<file path="config.mk">
export PLATFORM = asap7
export DESIGN_NAME = bus_master_port
export DESIGN_NICKNAME = d
export VERILOG_FILES = /design/src/rtl/bus_pkg.sv /design/src/rtl/serial_shift.sv /design/src/rtl/bus_master_port.sv
export SDC_FILE = /design/constraint.sdc
export NUM_CORES = 1
export LEC_CHECK = 0
export ABC_AREA = 1
export BUFFER_PORTS_ARGS = -buffer_cell BUFx2_ASAP7_75t_R
export CAP_MARGIN = 25
export CORE_UTILIZATION = 57
export CORNER = BC
export CTS_CLUSTER_SIZE = 40
export DETAILED_ROUTE_END_ITERATION = 8
export PLACE_DENSITY = 0.76
export SETUP_SLACK_MARGIN = 2.0
export SLEW_MARGIN = 20
export SYNTH_ARGS = -nofsm -noshare
export SYNTH_HDL_FRONTEND = slang
export SYNTH_SLANG_ARGS = --single-unit
export TNS_END_PERCENT = 50
</file>
<file path="constraint.sdc">
# times in ps, capacitances in fF
create_clock -name clk -period 220 [get_ports clk]
set_input_delay 33 -clock clk [delete_from_list [all_inputs] [get_ports clk]]
set_output_delay 33 -clock clk [all_outputs]
set_load 3 [all_outputs]
</file>
<file path="src/rtl/bus_pkg.sv">
// Shared definitions for the serial system bus: default widths, mode bit values
// and the initiator FSM state type.
package bus_pkg;

    localparam int unsigned DEF_ADDR_WIDTH        = 16;
    localparam int unsigned DEF_DEVICE_ADDR_WIDTH = 4;
    localparam int unsigned DEF_DATA_WIDTH        = 8;

    localparam logic MODE_READ  = 1'b0;
    localparam logic MODE_WRITE = 1'b1;

    typedef enum logic [2:0] {
        ST_IDLE,
        ST_DADDR,
        ST_ACKW,
        ST_PAYLOAD,
        ST_RDWAIT,
        ST_RDATA,
        ST_DONE
    } state_e;

    // Width of a counter that must be able to hold the value n.
    function automatic int unsigned cnt_w(input int unsigned n);
        return (n < 2) ? 1 : $clog2(n + 1);
    endfunction

endpackage

</file>
<file path="src/rtl/serial_shift.sv">
// LSB-first shift register usable as PISO (parallel load, serial out at bit 0)
// or SIPO (serial in at the MSB end), with a count of shifts since load.
module serial_shift
    import bus_pkg::*;
#(
    parameter int unsigned WIDTH = 8
) (
    input  logic                       clk,
    input  logic                       rstn,
    input  logic                       load,
    input  logic                       shift,
    input  logic                       sin,
    input  logic [WIDTH-1:0]           din,
    output logic [WIDTH-1:0]           dnext,
    output logic [cnt_w(WIDTH)-1:0]    cnt,
    output logic                       last
);

    localparam int unsigned CW = cnt_w(WIDTH);

    logic [WIDTH-1:0] sr_q, sr_d;
    logic [CW-1:0]    cnt_q, cnt_d;

    always_comb begin
        sr_d  = sr_q;
        cnt_d = cnt_q;
        if (load) begin
            sr_d  = din;
            cnt_d = '0;
        end else if (shift) begin
            sr_d  = {sin, sr_q[WIDTH-1:1]};
            cnt_d = cnt_q + CW'(1);
        end
    end

    always_ff @(posedge clk) begin
        if (!rstn) begin
            sr_q  <= '0;
            cnt_q <= '0;
        end else begin
            sr_q  <= sr_d;
            cnt_q <= cnt_d;
        end
    end

    // Next-cycle contents let the owner register its outputs without a cycle of lag.
    assign dnext = sr_d;
    assign cnt   = cnt_q;
    assign last  = (cnt_q == CW'(WIDTH - 1));

endmodule

</file>
<file path="src/rtl/bus_master_port.sv">
// Serial bus initiator: serialises one user read/write request onto mwdata/mvalid,
// collects read data from the slave and reports completion or error.
module bus_master_port
    import bus_pkg::*;
#(
    parameter int unsigned ADDR_WIDTH        = DEF_ADDR_WIDTH,
    parameter int unsigned DEVICE_ADDR_WIDTH = DEF_DEVICE_ADDR_WIDTH,
    parameter int unsigned DATA_WIDTH        = DEF_DATA_WIDTH,
    parameter int unsigned RD_TIMEOUT        = 255
) (
    input  logic                  clk,
    input  logic                  rstn,
    input  logic                  dvalid,
    output logic                  dready,
    input  logic                  dmode,
    input  logic [ADDR_WIDTH-1:0] daddr,
    input  logic [DATA_WIDTH-1:0] dwdata,
    output logic [DATA_WIDTH-1:0] drdata,
    output logic                  ddone,
    output logic                  derr,
    output logic                  mwdata,
    output logic                  mvalid,
    input  logic                  ack,
    input  logic                  srdata,
    input  logic                  svalid
);

    localparam int unsigned MADDR_W = ADDR_WIDTH - DEVICE_ADDR_WIDTH;
    localparam int unsigned TX_W    = ADDR_WIDTH + 1 + DATA_WIDTH;
    localparam int unsigned TX_CW   = cnt_w(TX_W);
    localparam int unsigned RX_CW   = cnt_w(DATA_WIDTH);
    localparam int unsigned TO_W    = cnt_w(RD_TIMEOUT);

    state_e                state_q, state_d;
    logic                  mode_q, mode_d;
    logic [TO_W-1:0]       wait_q, wait_d;
    logic                  abort;
    logic                  mvalid_q, mvalid_d;
    logic                  mwdata_q, mwdata_d;
    logic                  ddone_q, ddone_d;
    logic                  derr_q, derr_d;
    logic [DATA_WIDTH-1:0] drdata_q, drdata_d;

    logic                  accept, tx_shift, rx_shift, tx_last, rx_last;
    logic [TX_W-1:0]       tx_vec, tx_next;
    logic [TX_CW-1:0]      tx_cnt;
    logic [DATA_WIDTH-1:0] rx_next;
    logic [RX_CW-1:0]      rx_cnt;
    logic                  unused_bits;

    assign dready   = (state_q == ST_IDLE);
    assign accept   = dvalid & dready;
    // One frame, LSB first: device bits, mode, memory address, write data.
    // The ACKW cycle sits between device bits and mode by pausing the shifter.
    assign tx_vec   = {dwdata, daddr[MADDR_W-1:0], dmode,
                       daddr[ADDR_WIDTH-1 -: DEVICE_ADDR_WIDTH]};
    assign tx_shift = (state_q == ST_DADDR) || (state_q == ST_PAYLOAD);
    assign rx_shift = svalid && ((state_q == ST_RDWAIT) || (state_q == ST_RDATA));

    serial_shift #(.WIDTH(TX_W)) u_tx (
        .clk   (clk),
        .rstn  (rstn),
        .load  (accept),
        .shift (tx_shift),
        .sin   (1'b0),
        .din   (tx_vec),
        .dnext (tx_next),
        .cnt   (tx_cnt),
        .last  (tx_last)
    );

    serial_shift #(.WIDTH(DATA_WIDTH)) u_rx (
        .clk   (clk),
        .rstn  (rstn),
        .load  (accept),
        .shift (rx_shift),
        .sin   (srdata),
        .din   ('0),
        .dnext (rx_next),
        .cnt   (rx_cnt),
        .last  (rx_last)
    );

    assign unused_bits = ^{tx_next[TX_W-1:1], rx_cnt};

    always_ff @(posedge clk) begin
        if (!rstn) begin
            state_q  <= ST_IDLE;
            mode_q   <= MODE_READ;
            wait_q   <= '0;
            mvalid_q <= 1'b0;
            mwdata_q <= 1'b0;
            ddone_q  <= 1'b0;
            derr_q   <= 1'b0;
            drdata_q <= '0;
        end else begin
            state_q  <= state_d;
            mode_q   <= mode_d;
            wait_q   <= wait_d;
            mvalid_q <= mvalid_d;
            mwdata_q <= mwdata_d;
            ddone_q  <= ddone_d;
            derr_q   <= derr_d;
            drdata_q <= drdata_d;
        end
    end

    always_comb begin
        state_d = state_q;
        mode_d  = mode_q;
        wait_d  = wait_q;
        abort   = 1'b0;
        case (state_q)
            ST_IDLE: begin
                if (accept) begin
                    state_d = ST_DADDR;
                    mode_d  = dmode;
                end
            end
            ST_DADDR: begin
                if (tx_cnt == TX_CW'(DEVICE_ADDR_WIDTH - 1)) state_d = ST_ACKW;
            end
            ST_ACKW: begin
                if (ack) begin
                    state_d = ST_PAYLOAD;
                end else begin
                    state_d = ST_DONE;
                    abort   = 1'b1;
                end
            end
            ST_PAYLOAD: begin
                wait_d = '0;
                if (mode_q == MODE_WRITE) begin
                    if (tx_last) state_d = ST_DONE;
                end else if (tx_cnt == TX_CW'(DEVICE_ADDR_WIDTH + MADDR_W)) begin
                    state_d = ST_RDWAIT;
                end
            end
            ST_RDWAIT: begin
                if (svalid) begin
                    state_d = ST_RDATA;
                end else if ((RD_TIMEOUT != 0) && (wait_q == TO_W'(RD_TIMEOUT - 1))) begin
                    state_d = ST_DONE;
                    abort   = 1'b1;
                end else begin
                    wait_d = wait_q + TO_W'(1);
                end
            end
            ST_RDATA: begin
                if (svalid && rx_last) state_d = ST_DONE;
            end
            ST_DONE:  state_d = ST_IDLE;
            default:  state_d = ST_IDLE;
        endcase
    end

    // Outputs are registered, so they are derived from the state being entered.
    always_comb begin
        mvalid_d = (state_d == ST_DADDR) || (state_d == ST_ACKW) || (state_d == ST_PAYLOAD)
                || (state_d == ST_RDWAIT) || (state_d == ST_RDATA);
        mwdata_d = ((state_d == ST_DADDR) || (state_d == ST_PAYLOAD)) ? tx_next[0] : 1'b0;
        ddone_d  = (state_d == ST_DONE);
        derr_d   = (state_d == ST_DONE) && abort;
        drdata_d = drdata_q;
        if ((state_q == ST_RDATA) && (state_d == ST_DONE)) drdata_d = rx_next;
    end

    assign mvalid = mvalid_q;
    assign mwdata = mwdata_q;
    assign ddone  = ddone_q;
    assign derr   = derr_q;
    assign drdata = drdata_q;

endmodule
</file>
<file path="asap7_excerpts/config.mk">
# Excerpt of asap7/config.mk
# A value set with ?= is a default, which the design's own settings replace.
export DONT_USE_CELLS          = *x1p*_ASAP7* *xp*_ASAP7*
export DONT_USE_CELLS          += SDF* ICG*
export IO_PLACER_H             ?= M4
export IO_PLACER_V             ?= M5
export MIN_ROUTING_LAYER       ?= M2
export MIN_CLK_ROUTING_LAYER   ?= M4
export MAX_ROUTING_LAYER       ?= M7
</file>
<file path="asap7_excerpts/tech.lef">
# Excerpt of asap7/lef/asap7_tech_1x_201209.lef
LAYER M2
  TYPE ROUTING ;
  DIRECTION HORIZONTAL ;
  WIDTH 0.018 ;
  PITCH 0.045 0.036 ;
END M2
LAYER M3
  TYPE ROUTING ;
  DIRECTION VERTICAL ;
  PITCH 0.036 ;
  WIDTH 0.018 ;
END M3
LAYER M4
  TYPE ROUTING ;
  DIRECTION HORIZONTAL ;
  PITCH 0.048 ;
  WIDTH 0.024 ;
END M4
LAYER M5
  TYPE ROUTING ;
  DIRECTION VERTICAL ;
  PITCH 0.048 ;
  WIDTH 0.024 ;
END M5
LAYER M6
  TYPE ROUTING ;
  DIRECTION HORIZONTAL ;
  PITCH 0.064 ;
  WIDTH 0.032 ;
END M6
LAYER M7
  TYPE ROUTING ;
  DIRECTION VERTICAL ;
  PITCH 0.064 ;
  WIDTH 0.032 ;
  TYPE ROUTING ;
  DIRECTION VERTICAL ;
END M7
# Excerpt of asap7/lef/asap7sc7p5t_28_R_1x_220121a.lef
SITE asap7sc7p5t
  CLASS CORE ;
  SIZE 0.054 BY 0.270 ;
END asap7sc7p5t
</file>
<file path="asap7_excerpts/setRC.tcl">
# Excerpt of asap7/setRC.tcl
# Resistance in kohm and capacitance in fF, per um of wire. Final timing uses extracted values instead.
set_layer_rc -layer M2 -resistance 4.62311E-02 -capacitance 1.84542E-01
set_layer_rc -layer M3 -resistance 3.63251E-02 -capacitance 1.53955E-01
set_layer_rc -layer M4 -resistance 2.03083E-02 -capacitance 1.89434E-01
set_layer_rc -layer M5 -resistance 1.93005E-02 -capacitance 1.71593E-01
set_layer_rc -layer M6 -resistance 1.18619E-02 -capacitance 1.76146E-01
set_layer_rc -layer M7 -resistance 1.25311E-02 -capacitance 1.47030E-01
set_wire_rc -signal -resistance 3.23151E-02 -capacitance 1.73323E-01
set_wire_rc -clock -resistance 5.13971E-02 -capacitance 1.44549E-01
</file>
<file path="asap7_excerpts/cells.lib">
/* An excerpt, not the whole library; the values are those that the flow read. It holds, for a
   selection of cell families, the type with the most instances after synthesis of the first run. It
   also covers part of the worst setup path after layout of the first run. Some of that path's arcs
   have their delay table, with only the index points near the path's slews and loads. Further
   tables are examples, with their first few index points only. Units and nominal conditions, the
   same in each file, are given once. Other cells, attributes and tables are omitted. */
/* asap7/lib/NLDM/asap7sc7p5t_INVBUF_RVT_FF_nldm_220122.lib.gz */
library (asap7sc7p5t_INVBUF_RVT_FF_nldm_211120) {
  delay_model : table_lookup;
  capacitive_load_unit (1,ff);
  leakage_power_unit : "1pW";
  time_unit : "1ps";
  voltage_unit : "1V";
  nom_temperature : 0;
  nom_voltage : 0.77;
  operating_conditions (PVT_0P77V_0C) {
    process : 1;
    temperature : 0;
    voltage : 0.77;
  }
  lu_table_template (delay_template_7x7_x1) {
    variable_1 : input_net_transition;
    variable_2 : total_output_net_capacitance;
  }
  cell (BUFx2_ASAP7_75t_R) {
    area : 0.0729;
    pin (Y) {
      direction : output;
      function : "A";
      timing () {
        related_pin : "A";
        timing_sense : positive_unate;
        timing_type : combinational;
        cell_fall (delay_template_7x7_x1) {
          index_1 ("10, 20");
          index_2 ("2.88, 5.76, 11.52");
          values ( \
            "17.2451, 21.0313, 27.9712", \
            "20.3794, 24.1683, 31.066" \
          );
        }
      }
    }
    pin (A) {
      direction : input;
      capacitance : 0.577042;
      rise_capacitance : 0.577042;
      fall_capacitance : 0.576706;
    }
  }
  cell (BUFx6f_ASAP7_75t_R) {
    area : 0.1458;
    pin (Y) {
      direction : output;
      function : "A";
      timing () {
        related_pin : "A";
        timing_sense : positive_unate;
        timing_type : combinational;
        cell_fall (delay_template_7x7_x1) {
          index_1 ("20, 40");
          index_2 ("2.88, 5.76, 11.52");
          values ( \
            "16.4406, 18.0847, 20.795", \
            "20.8547, 22.59, 25.426" \
          );
        }
      }
    }
    pin (A) {
      direction : input;
      capacitance : 1.33316;
      rise_capacitance : 1.33316;
      fall_capacitance : 1.32962;
    }
  }
  cell (INVx1_ASAP7_75t_R) {
    area : 0.04374;
    leakage_power () {
      value : 32.6162;
    }
    pin (Y) {
      direction : output;
      function : "!A";
    }
    pin (A) {
      direction : input;
      capacitance : 0.683716;
      rise_capacitance : 0.683678;
      fall_capacitance : 0.683716;
    }
  }
}
/* asap7/lib/NLDM/asap7sc7p5t_OA_RVT_FF_nldm_211120.lib.gz */
library (asap7sc7p5t_OA_RVT_FF_nldm_211120) {
  power_lut_template (power_template_7x7_x1) {
    variable_1 : input_transition_time;
    variable_2 : total_output_net_capacitance;
  }
  cell (OA21x2_ASAP7_75t_R) {
    area : 0.10206;
    leakage_power () {
      value : 118.393;
    }
    pin (Y) {
      direction : output;
      function : "(A1 * B) + (A2 * B)";
      internal_power () {
        related_pin : "B";
        when : "(!A1 * A2)";
        rise_power (power_template_7x7_x1) {
          index_1 ("5, 10, 20");
          index_2 ("1.44, 2.88, 5.76");
          values ( \
            "0.2211, 0.231332, 0.242734", \
            "0.215092, 0.224645, 0.236653", \
            "0.210249, 0.217085, 0.221296" \
          );
        }
      }
    }
    pin (A1) {
      direction : input;
      capacitance : 0.618357;
      rise_capacitance : 0.61012;
      fall_capacitance : 0.618357;
    }
    pin (A2) {
      direction : input;
      capacitance : 0.64849;
      rise_capacitance : 0.64849;
      fall_capacitance : 0.648421;
    }
    pin (B) {
      direction : input;
      capacitance : 0.636321;
      rise_capacitance : 0.636321;
      fall_capacitance : 0.629252;
    }
  }
}
/* asap7/lib/NLDM/asap7sc7p5t_SIMPLE_RVT_FF_nldm_211120.lib.gz */
library (asap7sc7p5t_SIMPLE_RVT_FF_nldm_250407) {
  lu_table_template (delay_template_7x7) {
    variable_1 : input_net_transition;
    variable_2 : total_output_net_capacitance;
  }
  cell (AND2x2_ASAP7_75t_R) {
    area : 0.08748;
    cell_leakage_power : 91.3895;
    leakage_power () {
      value : 91.3895;
    }
    pin (Y) {
      direction : output;
      function : "(A * B)";
    }
    pin (A) {
      direction : input;
      capacitance : 0.565527;
      rise_capacitance : 0.565527;
      fall_capacitance : 0.554236;
    }
    pin (B) {
      direction : input;
      capacitance : 0.577011;
      rise_capacitance : 0.576139;
      fall_capacitance : 0.577011;
    }
  }
  cell (AND3x4_ASAP7_75t_R) {
    area : 0.20412;
    pin (Y) {
      direction : output;
      function : "(A * B * C)";
      timing () {
        related_pin : "C";
        timing_sense : positive_unate;
        timing_type : combinational;
        cell_fall (delay_template_7x7) {
          index_1 ("20, 40");
          index_2 ("5.76, 11.52, 23.04");
          values ( \
            "27.7414, 31.9049, 39.2189", \
            "34.1864, 38.3858, 45.687" \
          );
        }
      }
    }
    pin (A) {
      direction : input;
      capacitance : 1.08526;
      rise_capacitance : 1.08323;
      fall_capacitance : 1.08526;
    }
    pin (B) {
      direction : input;
      capacitance : 1.04071;
      rise_capacitance : 1.04071;
      fall_capacitance : 1.00843;
    }
    pin (C) {
      direction : input;
      capacitance : 1.07619;
      rise_capacitance : 1.07619;
      fall_capacitance : 1.0428;
    }
  }
}
/* asap7/lib/NLDM/asap7sc7p5t_SEQ_RVT_FF_nldm_220123.lib */
library (asap7sc7p5t_SEQ_RVT_FF_nldm_220123) {
  lu_table_template (delay_template_7x7) {
    variable_1 : input_net_transition;
    variable_2 : total_output_net_capacitance;
  }
  power_lut_template (passive_power_template_7x1) {
    variable_1 : input_transition_time;
  }
  cell (DFFHQNx1_ASAP7_75t_R) {
    area : 0.2916;
    leakage_power () {
      value : 150.698;
    }
    pin (QN) {
      direction : output;
      function : "IQN";
    }
    pin (CLK) {
      direction : input;
      capacitance : 0.52201;
      rise_capacitance : 0.517449;
      fall_capacitance : 0.52201;
      internal_power () {
        when : "(!D * !QN)";
        fall_power (passive_power_template_7x1) {
          index_1 ("5, 10, 20");
          values ( \
            "0.729938, 0.724046, 0.718802" \
          );
        }
      }
    }
    pin (D) {
      direction : input;
      capacitance : 0.62135;
      rise_capacitance : 0.62135;
      fall_capacitance : 0.619256;
    }
    ff (IQN,IQNN) {
      clocked_on : "CLK";
      next_state : "!D";
    }
  }
  cell (DFFHQNx2_ASAP7_75t_R) {
    area : 0.30618;
    pin (QN) {
      direction : output;
      function : "IQN";
      timing () {
        related_pin : "CLK";
        timing_sense : non_unate;
        timing_type : rising_edge;
        cell_fall (delay_template_7x7) {
          index_1 ("20, 40");
          index_2 ("2.88, 5.76, 11.52");
          values ( \
            "48.2708, 54.794, 64.5851", \
            "52.2227, 58.7419, 68.5314" \
          );
        }
      }
    }
    pin (CLK) {
      direction : input;
      capacitance : 0.521959;
      rise_capacitance : 0.517415;
      fall_capacitance : 0.521959;
    }
    pin (D) {
      direction : input;
      capacitance : 0.621553;
      rise_capacitance : 0.621553;
      fall_capacitance : 0.619432;
    }
    ff (IQN,IQNN) {
      clocked_on : "CLK";
      next_state : "!D";
    }
  }
}
</file>
# ---- Word-level counts from Yosys, hierarchy flattened
# Cells that the tools add are included.
dict set report op_classes {
  n_addsub 3
  eq_ne 18
  n_mux 21
  bitwise_logic 2
  n_reduce_logical 18
}
# op n
set ops {}
lappend ops {{25-bit 2-to-1 mux} 2}
lappend ops {{8-bit 2-to-1 mux} 4}
lappend ops {{3-bit 2-to-1 mux} 9}
lappend ops {{3-bit case mux with 6 select lines} 1}
lappend ops {{8-bit case mux with 2 select lines} 1}
lappend ops {{3-bit equality test (second input constant)} 5}
lappend ops {{3-bit by 2-bit equality test with 1-bit output (second input constant)} 4}
lappend ops {{5-bit equality test (second input constant)} 2}
lappend ops {{8-bit by 1-bit adder with 8-bit output (second input constant)} 1}
lappend ops {{8-bit equality test (second input constant)} 1}
lappend ops {{1-bit logical OR} 7}
lappend ops {{3-bit by 1-bit equality test with 1-bit output (second input constant)} 2}
lappend ops {{5-bit by 1-bit adder with 5-bit output (second input constant)} 1}
lappend ops {{5-bit by 2-bit equality test with 1-bit output (second input constant)} 1}
lappend ops {{4-bit by 1-bit adder with 4-bit output (second input constant)} 1}
lappend ops {{4-bit by 3-bit equality test with 1-bit output (second input constant)} 1}
lappend ops {{1-bit logical AND} 4}
lappend ops {{2-bit != test (second input constant)} 2}
lappend ops {{2-bit AND reduction} 2}
lappend ops {{2-bit nonzero test} 2}
lappend ops {{3-bit zero test} 1}
lappend ops {{1-bit 2-to-1 mux} 3}
lappend ops {{3-bit AND reduction} 1}
lappend ops {{1-bit case mux with 2 select lines} 1}
lappend ops {{other kinds (3)} 3}
dict set report totals {
  regBits 66
  in_bits 31
  output_inout_bits 13
  elab_cells 75
}

# ---- Longest topological paths before layout
# Gate-level depths: netlist of the first run.
dict set report logic_depth {
  depth_word 9
  mapped_depth 9
  mapped_depth_nobuf 9
}

# ---- By module
# A second synthesis of the first run with hierarchy kept.
dict set report hier_totals {
  cells_unflattened 469
  area_unflattened_um2 59.005
}
# mod n_inst cells_each area_per_inst_um2 seq_area_each_um2
set by_module_without_submodules {}
lappend by_module_without_submodules {{serial_shift (u_tx)} 1 195 26.069 8.748}
lappend by_module_without_submodules {bus_master_port 1 189 22.439 6.998}
lappend by_module_without_submodules {{serial_shift (u_rx)} 1 85 10.498 3.499}

# ---- Worst setup path after synthesis of the first run
# Ideal clock, no wire load.
dict set report synth_path {
  path_type {register to register}
  startpoint {register wait_q[1]}
  endpoint {register wait_q[2]}
  setup_time_ps 15.4
  t_arrival_ps 178.1
  required_ps 204.6
  setup_slack_ps 26.5
  path_stages_with_launch 10
  path_buffers 0
  synth_period_minus_slack_ps 193.5
  cell_sequence {DFFHQNx1 NOR2x2 NAND2x2 INVx2 NAND2x1 NAND2x1 AOI21x1 NAND2x2 AND2x4 NOR2x2}
}
dict set report synth_via {
  elab_chain_len 4
  elab_cells_between_ends 7
  classes_between {add/sub: 1; eq/ne: 2; mux: 3; reduce/logical: 1}
}
# element line_no
set synth_rtl {}
lappend synth_rtl {{start: declaration} bus_master_port.sv:36} ;# logic [TO_W-1:0] wait_q, wait_d;
lappend synth_rtl {{start signal: assignment} bus_master_port.sv:99} ;# wait_q <= wait_d;
lappend synth_rtl {{8-bit by 1-bit adder with 8-bit output} bus_master_port.sv:146} ;# wait_d = wait_q + TO_W'(1);
lappend synth_rtl {{8-bit 2-to-1 mux} bus_master_port.sv:142} ;# end else if ((RD_TIMEOUT != 0) && (wait_q == TO_W'(RD_TIMEOUT - 1))) begin
lappend synth_rtl {{8-bit 2-to-1 mux} bus_master_port.sv:140} ;# if (svalid) begin
lappend synth_rtl {{8-bit case mux with 2 select lines} bus_master_port.sv:113} ;# case (state_q)
# Parallel ways exist; a longest one is shown, timed or not. The select of a mux whose other input is x is not followed.
# A chain may end at the register's enable or synchronous reset.

# ---- Worst setup path in the final report of the first run
dict set report layout_path {
  startpoint {register state_q[2]}
  endpoint {output port dready}
}
dict set report layout_via {
  elab_chain_len 1
}
# element line_no
set layout_rtl {}
lappend layout_rtl {{start: declaration} bus_master_port.sv:34} ;# state_e state_q, state_d;
lappend layout_rtl {{start signal: assignment} bus_master_port.sv:97} ;# state_q <= state_d;
lappend layout_rtl {{3-bit zero test} bus_master_port.sv:51} ;# assign dready = (state_q == ST_IDLE);
lappend layout_rtl {{end: declaration} bus_master_port.sv:14} ;# output logic dready,
# No other way between the ends.

# ---- Use of the excerpt's cells after synthesis of the first run
# cell n area_um2
set synth_cells_by_type {}
lappend synth_cells_by_type {DFFHQNx1 66 19.246}
lappend synth_cells_by_type {INVx1 66 2.887}
lappend synth_cells_by_type {OA21x2 55 5.613}
lappend synth_cells_by_type {AND2x2 36 3.149}
lappend synth_cells_by_type {BUFx2 16 1.166}
lappend synth_cells_by_type {{types not in the excerpt (27)} 173 19.260}
lappend synth_cells_by_type {total 412 51.322}

# ---- Slew, load and delay along the final worst setup path of the first run
# Loads are pin plus wire capacitance. Wire resistance can move a delay away from a plain table lookup.
dict set report layout_launch {
  path_type {register to output}
  launch_clock_arrival_ps 45.9
}
# cell arc edge_in_out input_wire_delay_ps in_slew_ps fanout output_load_fF arc_delay_ps
set layout_path_arcs {}
lappend layout_path_arcs {DFFHQNx2 CLK->QN rise->fall 0.0 26.6 4 7.36 58.0}
lappend layout_path_arcs {AND3x4 C->Y fall->fall 1.6 35.0 14 9.99 34.6}
lappend layout_path_arcs {BUFx6f A->Y fall->fall 1.5 20.3 11 6.41 18.1}
lappend layout_path_arcs {BUFx2 A->Y fall->fall 1.2 10.2 1 3.15 17.6}
dict set report layout_capture {
  t_arrival_ps 178.8
  required_ps 187.0
  setup_slack_ps 8.2
}

==> flow_metrics.env, run 1 <==
export IMPL_hold_viol=0
export IMPL_io_pins=44
export IMPL_drt_iter0_markers=56
export IMPL_swShare=0.2496
export IMPL_rsz0062_at_grt="no"
export IMPL_start_util=0.5916
export IMPL_synthFlopType="DFFHQNx1"
export IMPL_synth_top_cell_area_share=0.3750
export IMPL_avgSynthCellArea_sq_um=0.1246
export IMPL_h_tree_depth=3
export IMPL_fin_skew_ps=4.543
export IMPL_max_cap_violations=0
export IMPL_required_ps=187
export IMPL_cts_sinks=66
export IMPL_grt_pass1_vias=3358
export IMPL_pwr_share_clk=0.404
export IMPL_multi_input_area_sq_um=27.15
export IMPL_ys_ff_latch=66
export IMPL_grt_overflow=0
export IMPL_die_area_sq_um=132.0
export IMPL_dp_cells=515
export IMPL_leakagePower_nw=38.01
export IMPL_holdWs_ps=10.80
export IMPL_p_per_area_nw_per_um2=17220
export IMPL_fp_dieW_um=11.49
export IMPL_fin_ws_ps=8.191
export IMPL_grt_pass1_wl_um=1435
export IMPL_critical_path_class="reg -> out"
export IMPL_grt_max_degree=47
export IMPL_fin_nets=493
export IMPL_area_delta_synth_final_pct=14.03
export IMPL_hold_path_class="in -> reg"
export IMPL_coreArea_sq_um=86.75
export IMPL_numCtsBuffers=9
export IMPL_drt_wirelength_per_cell_um=1.553
export IMPL_relSlewSlack=0.7665
export IMPL_dieHeight_um=11.49
export IMPL_yosysWarnings=1
export IMPL_vias_per_cell=6.437
export IMPL_postPlaceCellArea_sq_um=55.89
export IMPL_n_antenna_cell=0
export IMPL_outcome="finished, final reports clean"
export IMPL_drt_wl_total_um=831
export IMPL_final_seq_area_sq_um=19.29
export IMPL_cts_tree="built"
export IMPL_cp_end_kind="output pin"
export IMPL_drive_above_1_share=0.4111
export IMPL_syn_area_sq_um=51.32
export IMPL_p_comb_frac=0.123
export IMPL_instances_no_fill=535
export IMPL_final_area_sq_um=58.52
export IMPL_fin_util=0.6746
export IMPL_grt_usage=0.08085
export IMPL_first_pass_iters=3
export IMPL_clk_pin_slew_ps=28
export IMPL_drv_slew=0
export IMPL_worstPathArrival_ps=179
export IMPL_ir_drop_v=0.006950
export IMPL_drc=0
export IMPL_period_share=0.9628
export IMPL_tns_ps=0
export IMPL_port_buffers=43
export IMPL_synth_nets=443
export IMPL_clock_path_buffers=2
export IMPL_ys_types=32
export IMPL_crit_fanout=14
export IMPL_vias=3444
export IMPL_total_power_mw=1.008
export IMPL_cts_root_buffer="BUFx2"
export IMPL_ys_seq_area_frac=0.3750
export IMPL_place_gp_congestion=0.5515
export IMPL_synth_largest_area_cell="DFFHQNx1"
export IMPL_synthArstFlopShare=0
export IMPL_yosys_top_cells_area="DFFHQNx1 (38%), OA21x2 (11%), AND2x2 (6.1%)"
export IMPL_dpl_worst_slack_ps=13.19
export IMPL_seqPwrFrac=0.473
export IMPL_critPathLaunchType="flop"
export IMPL_tightest_slew_ps=74.72
export IMPL_clock_latency_ps=48
export IMPL_row_count=34
export IMPL_fillers=481
export IMPL_final_antenna_net_count=0
export IMPL_fin_crit_ps=211.8
export IMPL_place_detailed_hpwl_um=623.4
export IMPL_synth_cells=412
export IMPL_setup_viol=0
export IMPL_p_int_uw=756.4
export IMPL_fmax_ghz=4.721
export IMPL_switching_power_uw=251.6
what timing repair did:
item                                    4_1_cts  5_1_grt
endpoints found under the hold margin         0        1
hold buffers                                  0        1
gates resized for setup                       4        1
endpoints found under the setup margin        1        1
gates cloned                                  0        0
setup buffers                                 1        2
cell usage after synthesis, types with 2 or more instances:
cell type  number
INVx1          66
OA21x2         55
NOR2x1         26
AOI21x1        19
BUFx3           2
AND2x2         36
AND3x1         14
AO22x1          2
NAND3x1        11
AO21x1          5
BUFx2          16
OR2x2           2
AO32x1         22
NAND2x2         3
NOR2x2          4
OAI21x1        13
INVx3           2
XOR2x2          3
DFFHQNx1       66
INVx2           3
NAND2x1        26
NOR3x1          6
worst paths after layout:
| path | startpoint | endpoint | slack [ps] | cells after the start |
|---|---|---|---|---|
| worst max-delay path | state_q[2] | dready | 8 | 3 |
| worst min-delay path | dwdata[7] | u_tx.sr_q[24] | 11 | 3 |
| worst max register to register | wait_q[1] | wait_q[3] | 18 | 9 |
| worst min register to register | wait_q[1] | wait_q[1] | 44 | 1 |
placed cells by master (no fill, tap or decap), drive strengths merged:
cell type / netlist / routed
INV: 72 / 75
BUF: 20 / 72
DFFHQN: 66 / 66
OA21: 55 / 55
AND2: 37 / 37
NOR2: 30 / 30
NAND2: 29 / 29
AO32: 22 / 22
AOI21: 19 / 19
AND3: 14 / 14
OAI21: 13 / 13
NAND3: 12 / 12
NOR3: 6 / 6
AO21: 5 / 5
XOR2: 3 / 3
AO22: 2 / 2
OR2: 2 / 2
AND4: 1 / 1
AOI211: 1 / 1
XNOR2: 1 / 1
OR4: 1 / 1
OA211: 1 / 1
power by group through the flow:
stage	clock network (mW)	registers, mW	logic (mW)
after CTS	0.409	0.477	0.123
after global routing	0.423	0.478	0.130
final	0.407	0.477	0.124
after floorplan	0	0.494	0.100
after global placement	0	0.496	0.119
after detailed placement	0	0.497	0.120
flip-flops by register name (all words and copies together), names as in the netlist, 3 cells and up:
register,count
u_tx.sr_q,25
drdata,8
u_rx.sr_q,8
wait_q,8
u_tx.cnt,5
u_rx.cnt,4
state_q,3
critical path, cell delays in order (launching register included):
cell      delay [ps]
DFFHQNx2          58
AND3x4            35
BUFx6f            18
BUFx2             18
layout make-up:
type | count | share of cell area
clock buffer | 13 | 0.03214
multi-input combinational | 254 | 0.4639
inverter | 72 | 0.05680
tap | 68 | 0.03388
clock inverter | 3 | 0.004484
timing repair buffer | 59 | 0.07922
sequential | 66 | 0.3296
kinds of logic (layout without fill, tap and decap cells):
logic type,count (synthesis),after routing,share of synthesized area
AND/OR/NAND/NOR,132,132,0.2628
AO/OA/AOI/OAI,118,118,0.2514
flip-flops,66,66,0.3750
buffers and inverters,92,147,0.09830
XOR/XNOR,4,4,0.01250
per-layer routing:
layer	routed length, um	global-route usage	share of wire
M2	349	0.1779	0.42
M3	394	0.1596	0.47
M4	67	0.03667	0.081
M5	19	0.02146	0.023
M6	0	0	0
M7	0	0	0
Power figures use the tool's default switching activity.
==> inputs of run 2 (changes only) <==
--- a/config.mk
+++ b/config.mk
@@ -12,6 +12,7 @@
 export CORNER = BC
 export CTS_CLUSTER_SIZE = 40
 export DETAILED_ROUTE_END_ITERATION = 8
+export HOLD_SLACK_MARGIN = 15.0
 export PLACE_DENSITY = 0.76
 export SETUP_SLACK_MARGIN = 2.0
 export SLEW_MARGIN = 20
==> run 2 against run 1 <==
Net effect: sequential cell count stayed put; worst hold slack better by 9.9 ps; maximum frequency is 0.32% higher; die area stayed put; clock skew hardly changed; cell area is 3.4% higher; sequential power hardly changed; wire length is 2.6% higher; cell count is 5.0% higher; sequential share of layout area is 1.1 points lower; critical endpoint unchanged; largest cell class unchanged.
==> flow_metrics.env, run 2 (synthesis gave the netlist of run 1 again) <==
export IMPL_outcome="finished, final reports clean"
export IMPL_clk_pin_slew_ps=27
export IMPL_vias_per_cell=6.292
export IMPL_dpl_worst_slack_ps=13.19
export IMPL_drv_slew=0
export IMPL_crit_end="dready"
export IMPL_reg2reg_from="state_q[0]"
export IMPL_r2r_end="u_tx.sr_q[3]"
export IMPL_setup_viol=0
export IMPL_cts_tree="built"
export IMPL_rsz0062_at_grt="no"
export IMPL_p_per_area_nw_per_um2=16870
export IMPL_row_count=34
export IMPL_grt_pass1_vias=3475
export IMPL_place_gp_congestion=0.5515
export IMPL_drc=0
export IMPL_path_depth=3
export IMPL_n_antenna_cell=0
export IMPL_drt_wl_total_um=853
export IMPL_grt_pass1_wl_um=1475
export IMPL_hold_path_class="in -> reg"
export IMPL_area_delta_synth_final_pct=17.87
export IMPL_final_antenna_net_count=0
export IMPL_p_comb_frac=0.132
export IMPL_relSlewSlack=0.7730
export IMPL_place_detailed_hpwl_um=623.4
export IMPL_drt_wirelength_per_cell_um=1.518
export IMPL_cts_root_buffer="BUFx2"
export IMPL_critPathLaunchType="flop"
export IMPL_hold_start="rstn"
export IMPL_path_buf_inv=2
export IMPL_drive_above_1_share=0.4433
export IMPL_vias=3536
export IMPL_grt_usage=0.08259
export IMPL_final_common_cell="BUFx2"
export IMPL_port_buffers=43
export IMPL_worstRegToRegCells=5
export IMPL_period_share=0.9597
export IMPL_die_area_sq_um=132.0
export IMPL_dieHeight_um=11.49
export IMPL_coreArea_sq_um=86.75
export IMPL_crit_fanout=14
export IMPL_switching_power_uw=256.2
export IMPL_grt_overflow=0
export IMPL_fin_util=0.6973
export IMPL_clock_path_buffers=2
export IMPL_io_pins=44
export IMPL_total_power_mw=1.021
export IMPL_fin_ws_ps=8.859
export IMPL_worstPathArrival_ps=178
export IMPL_regMostFlops="u_tx.sr_q"
export IMPL_fin_skew_ps=4.586
export IMPL_crit_family="flip-flops"
export IMPL_fillers=462
export IMPL_fmax_ghz=4.736
export IMPL_r2r_slack_ps=18
export IMPL_leakagePower_nw=39.18
export IMPL_first_pass_iters=4
export IMPL_max_cap_violations=0
export IMPL_final_cell_mix="BUFx2 (80), INVx1 (66), DFFHQNx1 (63)"
export IMPL_final_area_sq_um=60.49
export IMPL_h_tree_depth=3
export IMPL_tns_ps=0
export IMPL_critical_path_class="reg -> out"
export IMPL_required_ps=187
export IMPL_postPlaceCellArea_sq_um=55.89
export IMPL_cts_sinks=66
export IMPL_ir_drop_v=0.006917
export IMPL_seqPwrFrac=0.468
export IMPL_cp_slowest_stage_delay_ps=58
export IMPL_clock_latency_ps=48
export IMPL_fin_nets=520
export IMPL_fin_crit_ps=211.1
export IMPL_critPathLaunch="state_q[2]"
export IMPL_largest_reg_flops=25
export IMPL_swShare=0.2510
export IMPL_hold_viol=0
export IMPL_worstPathCellList="AND3x4 -> BUFx6f -> BUFx2"
export IMPL_grt_max_degree=47
export IMPL_pwr_share_clk=0.401
export IMPL_slowest_stage="DFFHQNx2"
export IMPL_tightest_slew_ps=72.62
export IMPL_start_util=0.5916
export IMPL_numCtsBuffers=9
export IMPL_fp_dieW_um=11.49
export IMPL_cp_end_kind="output pin"
export IMPL_p_int_uw=764.4
export IMPL_drt_iter0_markers=58
==> run 2: cell count changes in the layout (fill, tap and decap cells not counted) <==
cell   delta
BUFx2    +27
==> run 2: how the worst min path moves through the flow <==
stage,slack [ps],cells after the start,end
2_1_floorplan,37,2,u_tx.sr_q[0]
3_3_place_gp,43,1,wait_q[1]
3_5_place_dp,44,1,wait_q[1]
4_1_cts,15,3,u_tx.sr_q[22]
5_1_grt,19,3,ddone
6_report,21,3,state_q[2]
==> run 2: metal layers <==
metal	routed length [um]	up-vias	track usage	part of all wire
M3	421	134	0.1657	0.49
M6	0	0	0	0
M4	63	25	0.03637	0.074
M2	349	1875	0.1804	0.41
M1	-	1502	-	-
M7	0	-	0	0
M5	19	0	0.02083	0.022
==> run 2: worst register-to-register path, stage delays in order, from the launching register on <==
cell and delay, ps:
DFFHQNx2 46, BUFx3 22, AND4x1 47, NOR2x2 38
AND2x2 33, OA21x2 16
==> run 2: layout make-up <==
cell class | instances | area [sq um] | share of cell area
Clock buffer | 13 | 1.881 | 0.03109
Inverter | 72 | 3.324 | 0.05495
Clock inverter | 3 | 0.2624 | 0.004338
Multi-Input combinational cell | 254 | 27.15 | 0.4488
Timing Repair Buffer | 86 | 6.605 | 0.1092
Tap cell | 68 | 1.983 | 0.03278
Sequential cell | 66 | 19.29 | 0.3189
==> run 2: timing repair <==
item,CTS,global route
endpoints found under the setup margin,1,1
endpoints found under the hold margin,25,4
setup buffers,1,2
hold buffers,24,4
gates resized for setup,4,1
==> run 2: stage by stage <==
stage	cells	hold slack, ps
6_report	562	20.73
5_1_grt	562	18.83
4_1_cts	556	15.43
3_5_place_dp	515	44.06
3_3_place_gp	515	43.34
2_1_floorplan	412	36.86
==> run 2: power groups by stage <==
stage          clock network (mW)  registers (mW)  logic, mW
5_1_grt                     0.423           0.478      0.141
3_3_place_gp                    0           0.496      0.119
6_report                    0.409           0.477      0.134
4_1_cts                     0.409           0.477      0.132
3_5_place_dp                    0           0.497      0.120
2_1_floorplan                   0           0.494      0.100
==> inputs of run 3 (changes only) <==
--- a/config.mk
+++ b/config.mk
@@ -14,7 +14,9 @@
 export DETAILED_ROUTE_END_ITERATION = 8
 export HOLD_SLACK_MARGIN = 15.0
 export PLACE_DENSITY = 0.76
+export RECOVER_POWER = 50
 export SETUP_SLACK_MARGIN = 2.0
+export SKIP_CTS_REPAIR_TIMING = 1
 export SLEW_MARGIN = 20
 export SYNTH_ARGS = -nofsm -noshare
 export SYNTH_HDL_FRONTEND = slang
==> run 3 against run 2 <==
Net effect: worst setup slack worse by 0.83 ps; critical path type is now reg -> reg; combinational power about the same; count of clock-buffer cells in the layout unchanged; sequential share of layout area grew 0.084 points; wire length shrank 0.12%; via count grew 0.96%.
==> flow_metrics.env, run 3 (synthesis gave the netlist of run 1 again) <==
export IMPL_dpl_worst_slack_ps=13.19
export IMPL_dp_cells=515
export IMPL_fin_ws_ps=8.026
export IMPL_final_antenna_net_count=0
export IMPL_vias=3570
export IMPL_leakagePower_nw=38.81
export IMPL_grt_overflow=0
export IMPL_first_pass_iters=3
export IMPL_numCtsBuffers=9
export IMPL_n_antenna_cell=0
export IMPL_regMostFlops="u_tx.sr_q"
export IMPL_clock_latency_ps=48
export IMPL_required_ps=257
export IMPL_switching_power_uw=255.0
export IMPL_coreArea_sq_um=86.75
export IMPL_instances_no_fill=563
export IMPL_row_count=34
export IMPL_cts_tree="built"
export IMPL_critical_path_class="reg -> reg"
export IMPL_use_m4=0.03667
export IMPL_cts_sinks=66
export IMPL_seqPwrFrac=0.469
export IMPL_drive_above_1_share=0.4364
export IMPL_worstPathCellList="BUFx2 -> NAND3x1 -> INVx3 -> NAND2x1 -> AOI21x1 -> NAND2x2 -> NAND2x1 -> AOI21x1"
export IMPL_dieHeight_um=11.49
export IMPL_tns_ps=0
export IMPL_die_area_sq_um=132.0
export IMPL_fin_nets=521
export IMPL_postPlaceCellArea_sq_um=55.89
export IMPL_grt_max_degree=47
export IMPL_outcome="finished, final reports clean"
export IMPL_clk_pin_slew_ps=27
export IMPL_grtUsagem2=0.1790
export IMPL_drv_slew=0
export IMPL_final_common_cell="BUFx2"
export IMPL_swShare=0.2500
export IMPL_vias_per_cell=6.341
export IMPL_worstPathArrival_ps=249
export IMPL_fin_skew_ps=4.741
export IMPL_port_buffers=43
export IMPL_crit_fanout=7
export IMPL_drt_iter0_markers=50
export IMPL_busiest_layer="M2"
export IMPL_grt_usage=0.08090
export IMPL_total_power_mw=1.020
export IMPL_drc=0
export IMPL_slowest_stage="DFFHQNx1"
export IMPL_grt_pass1_wl_um=1436
export IMPL_tightest_slew_ps=78.69
export IMPL_critPathLaunchType="flop"
export IMPL_h_tree_depth=3
export IMPL_rsz0062_at_grt="no"
export IMPL_max_cap_violations=0
export IMPL_fmax_ghz=4.718
export IMPL_hold_path_class="in -> reg"
export IMPL_drt_wl_total_um=852
export IMPL_final_area_sq_um=60.29
export IMPL_p_per_area_nw_per_um2=16920
export IMPL_area_delta_synth_final_pct=17.47
export IMPL_cts_root_buffer="BUFx2"
export IMPL_final_cell_mix="BUFx2 (84), INVx1 (68), DFFHQNx1 (64)"
export IMPL_io_pins=44
export IMPL_start_util=0.5916
export IMPL_largest_reg_flops=25
export IMPL_pwr_share_clk=0.400
export IMPL_fp_dieW_um=11.49
export IMPL_multi_input_area_sq_um=27.02
export IMPL_place_gp_congestion=0.5515
export IMPL_grtUsagem3=0.1589
export IMPL_p_comb_frac=0.131
export IMPL_place_detailed_hpwl_um=623.4
export IMPL_relSlewSlack=0.7541
export IMPL_fin_crit_ps=212.0
export IMPL_hold_viol=0
export IMPL_fillers=472
export IMPL_drt_wirelength_per_cell_um=1.513
export IMPL_final_seq_area_sq_um=19.27
export IMPL_cp_end_kind="flop"
export IMPL_period_share=0.9635
export IMPL_ir_drop_v=0.006908
export IMPL_setup_viol=0
export IMPL_p_int_uw=764.9
export IMPL_grt_pass1_vias=3354
export IMPL_cp_slowest_stage_delay_ps=55
export IMPL_clock_path_buffers=2
## run 3: worst paths after layout
check                   from    endpoint  slack (ps)  depth (start not counted)
setup / recovery  state_q[1]   wait_q[1]           8                          8
hold / removal          rstn  state_q[2]          21                          3
setup reg to reg  state_q[1]   wait_q[1]           8                          8
hold reg to reg    wait_q[1]   wait_q[1]          44                          1
## run 3: critical path, delay by kind of cell, from the launching register on
kind / cells / cell delay (ps)
AO/OA/AOI/OAI: 2 / 32
buffers and inverters: 2 / 39
flip-flops: 1 / 55
AND/OR/NAND/NOR: 4 / 72
## run 3: final cells by class
cell class	count	area share
multi-input cells	254	0.4481
repair buffers	87	0.1100
inverters	72	0.05369
clock buffers	13	0.03120
clock inverters	3	0.004353
well taps	68	0.03289
flip-flops and latches	66	0.3197
## run 3: power groups by stage
stage	logic [mW]	clock network [mW]	registers, mW
after global routing	0.140	0.423	0.479
after global placement	0.119	0	0.496
after floorplan	0.100	0	0.494
after detailed placement	0.120	0	0.497
final	0.134	0.408	0.478
after CTS	0.121	0.409	0.479
## run 3: routing by layer
metal  share of wire  routed length (um)
M5             0.021                  18
M7                 0                   0
M6                 0                   0
M4             0.074                  63
M3              0.49                 416
M2              0.42                 354
## run 3: stage by stage
| stage | hold WS [ps] | util |
|---|---|---|
| 2_1_floorplan | 36.86 | - |
| 3_3_place_gp | 43.34 | 0.6442 |
| 3_5_place_dp | 44.06 | 0.6442 |
| 4_1_cts | 1.079 | 0.6689 |
| 5_1_grt | 18.57 | 0.6950 |
| 6_report | 20.71 | 0.6950 |
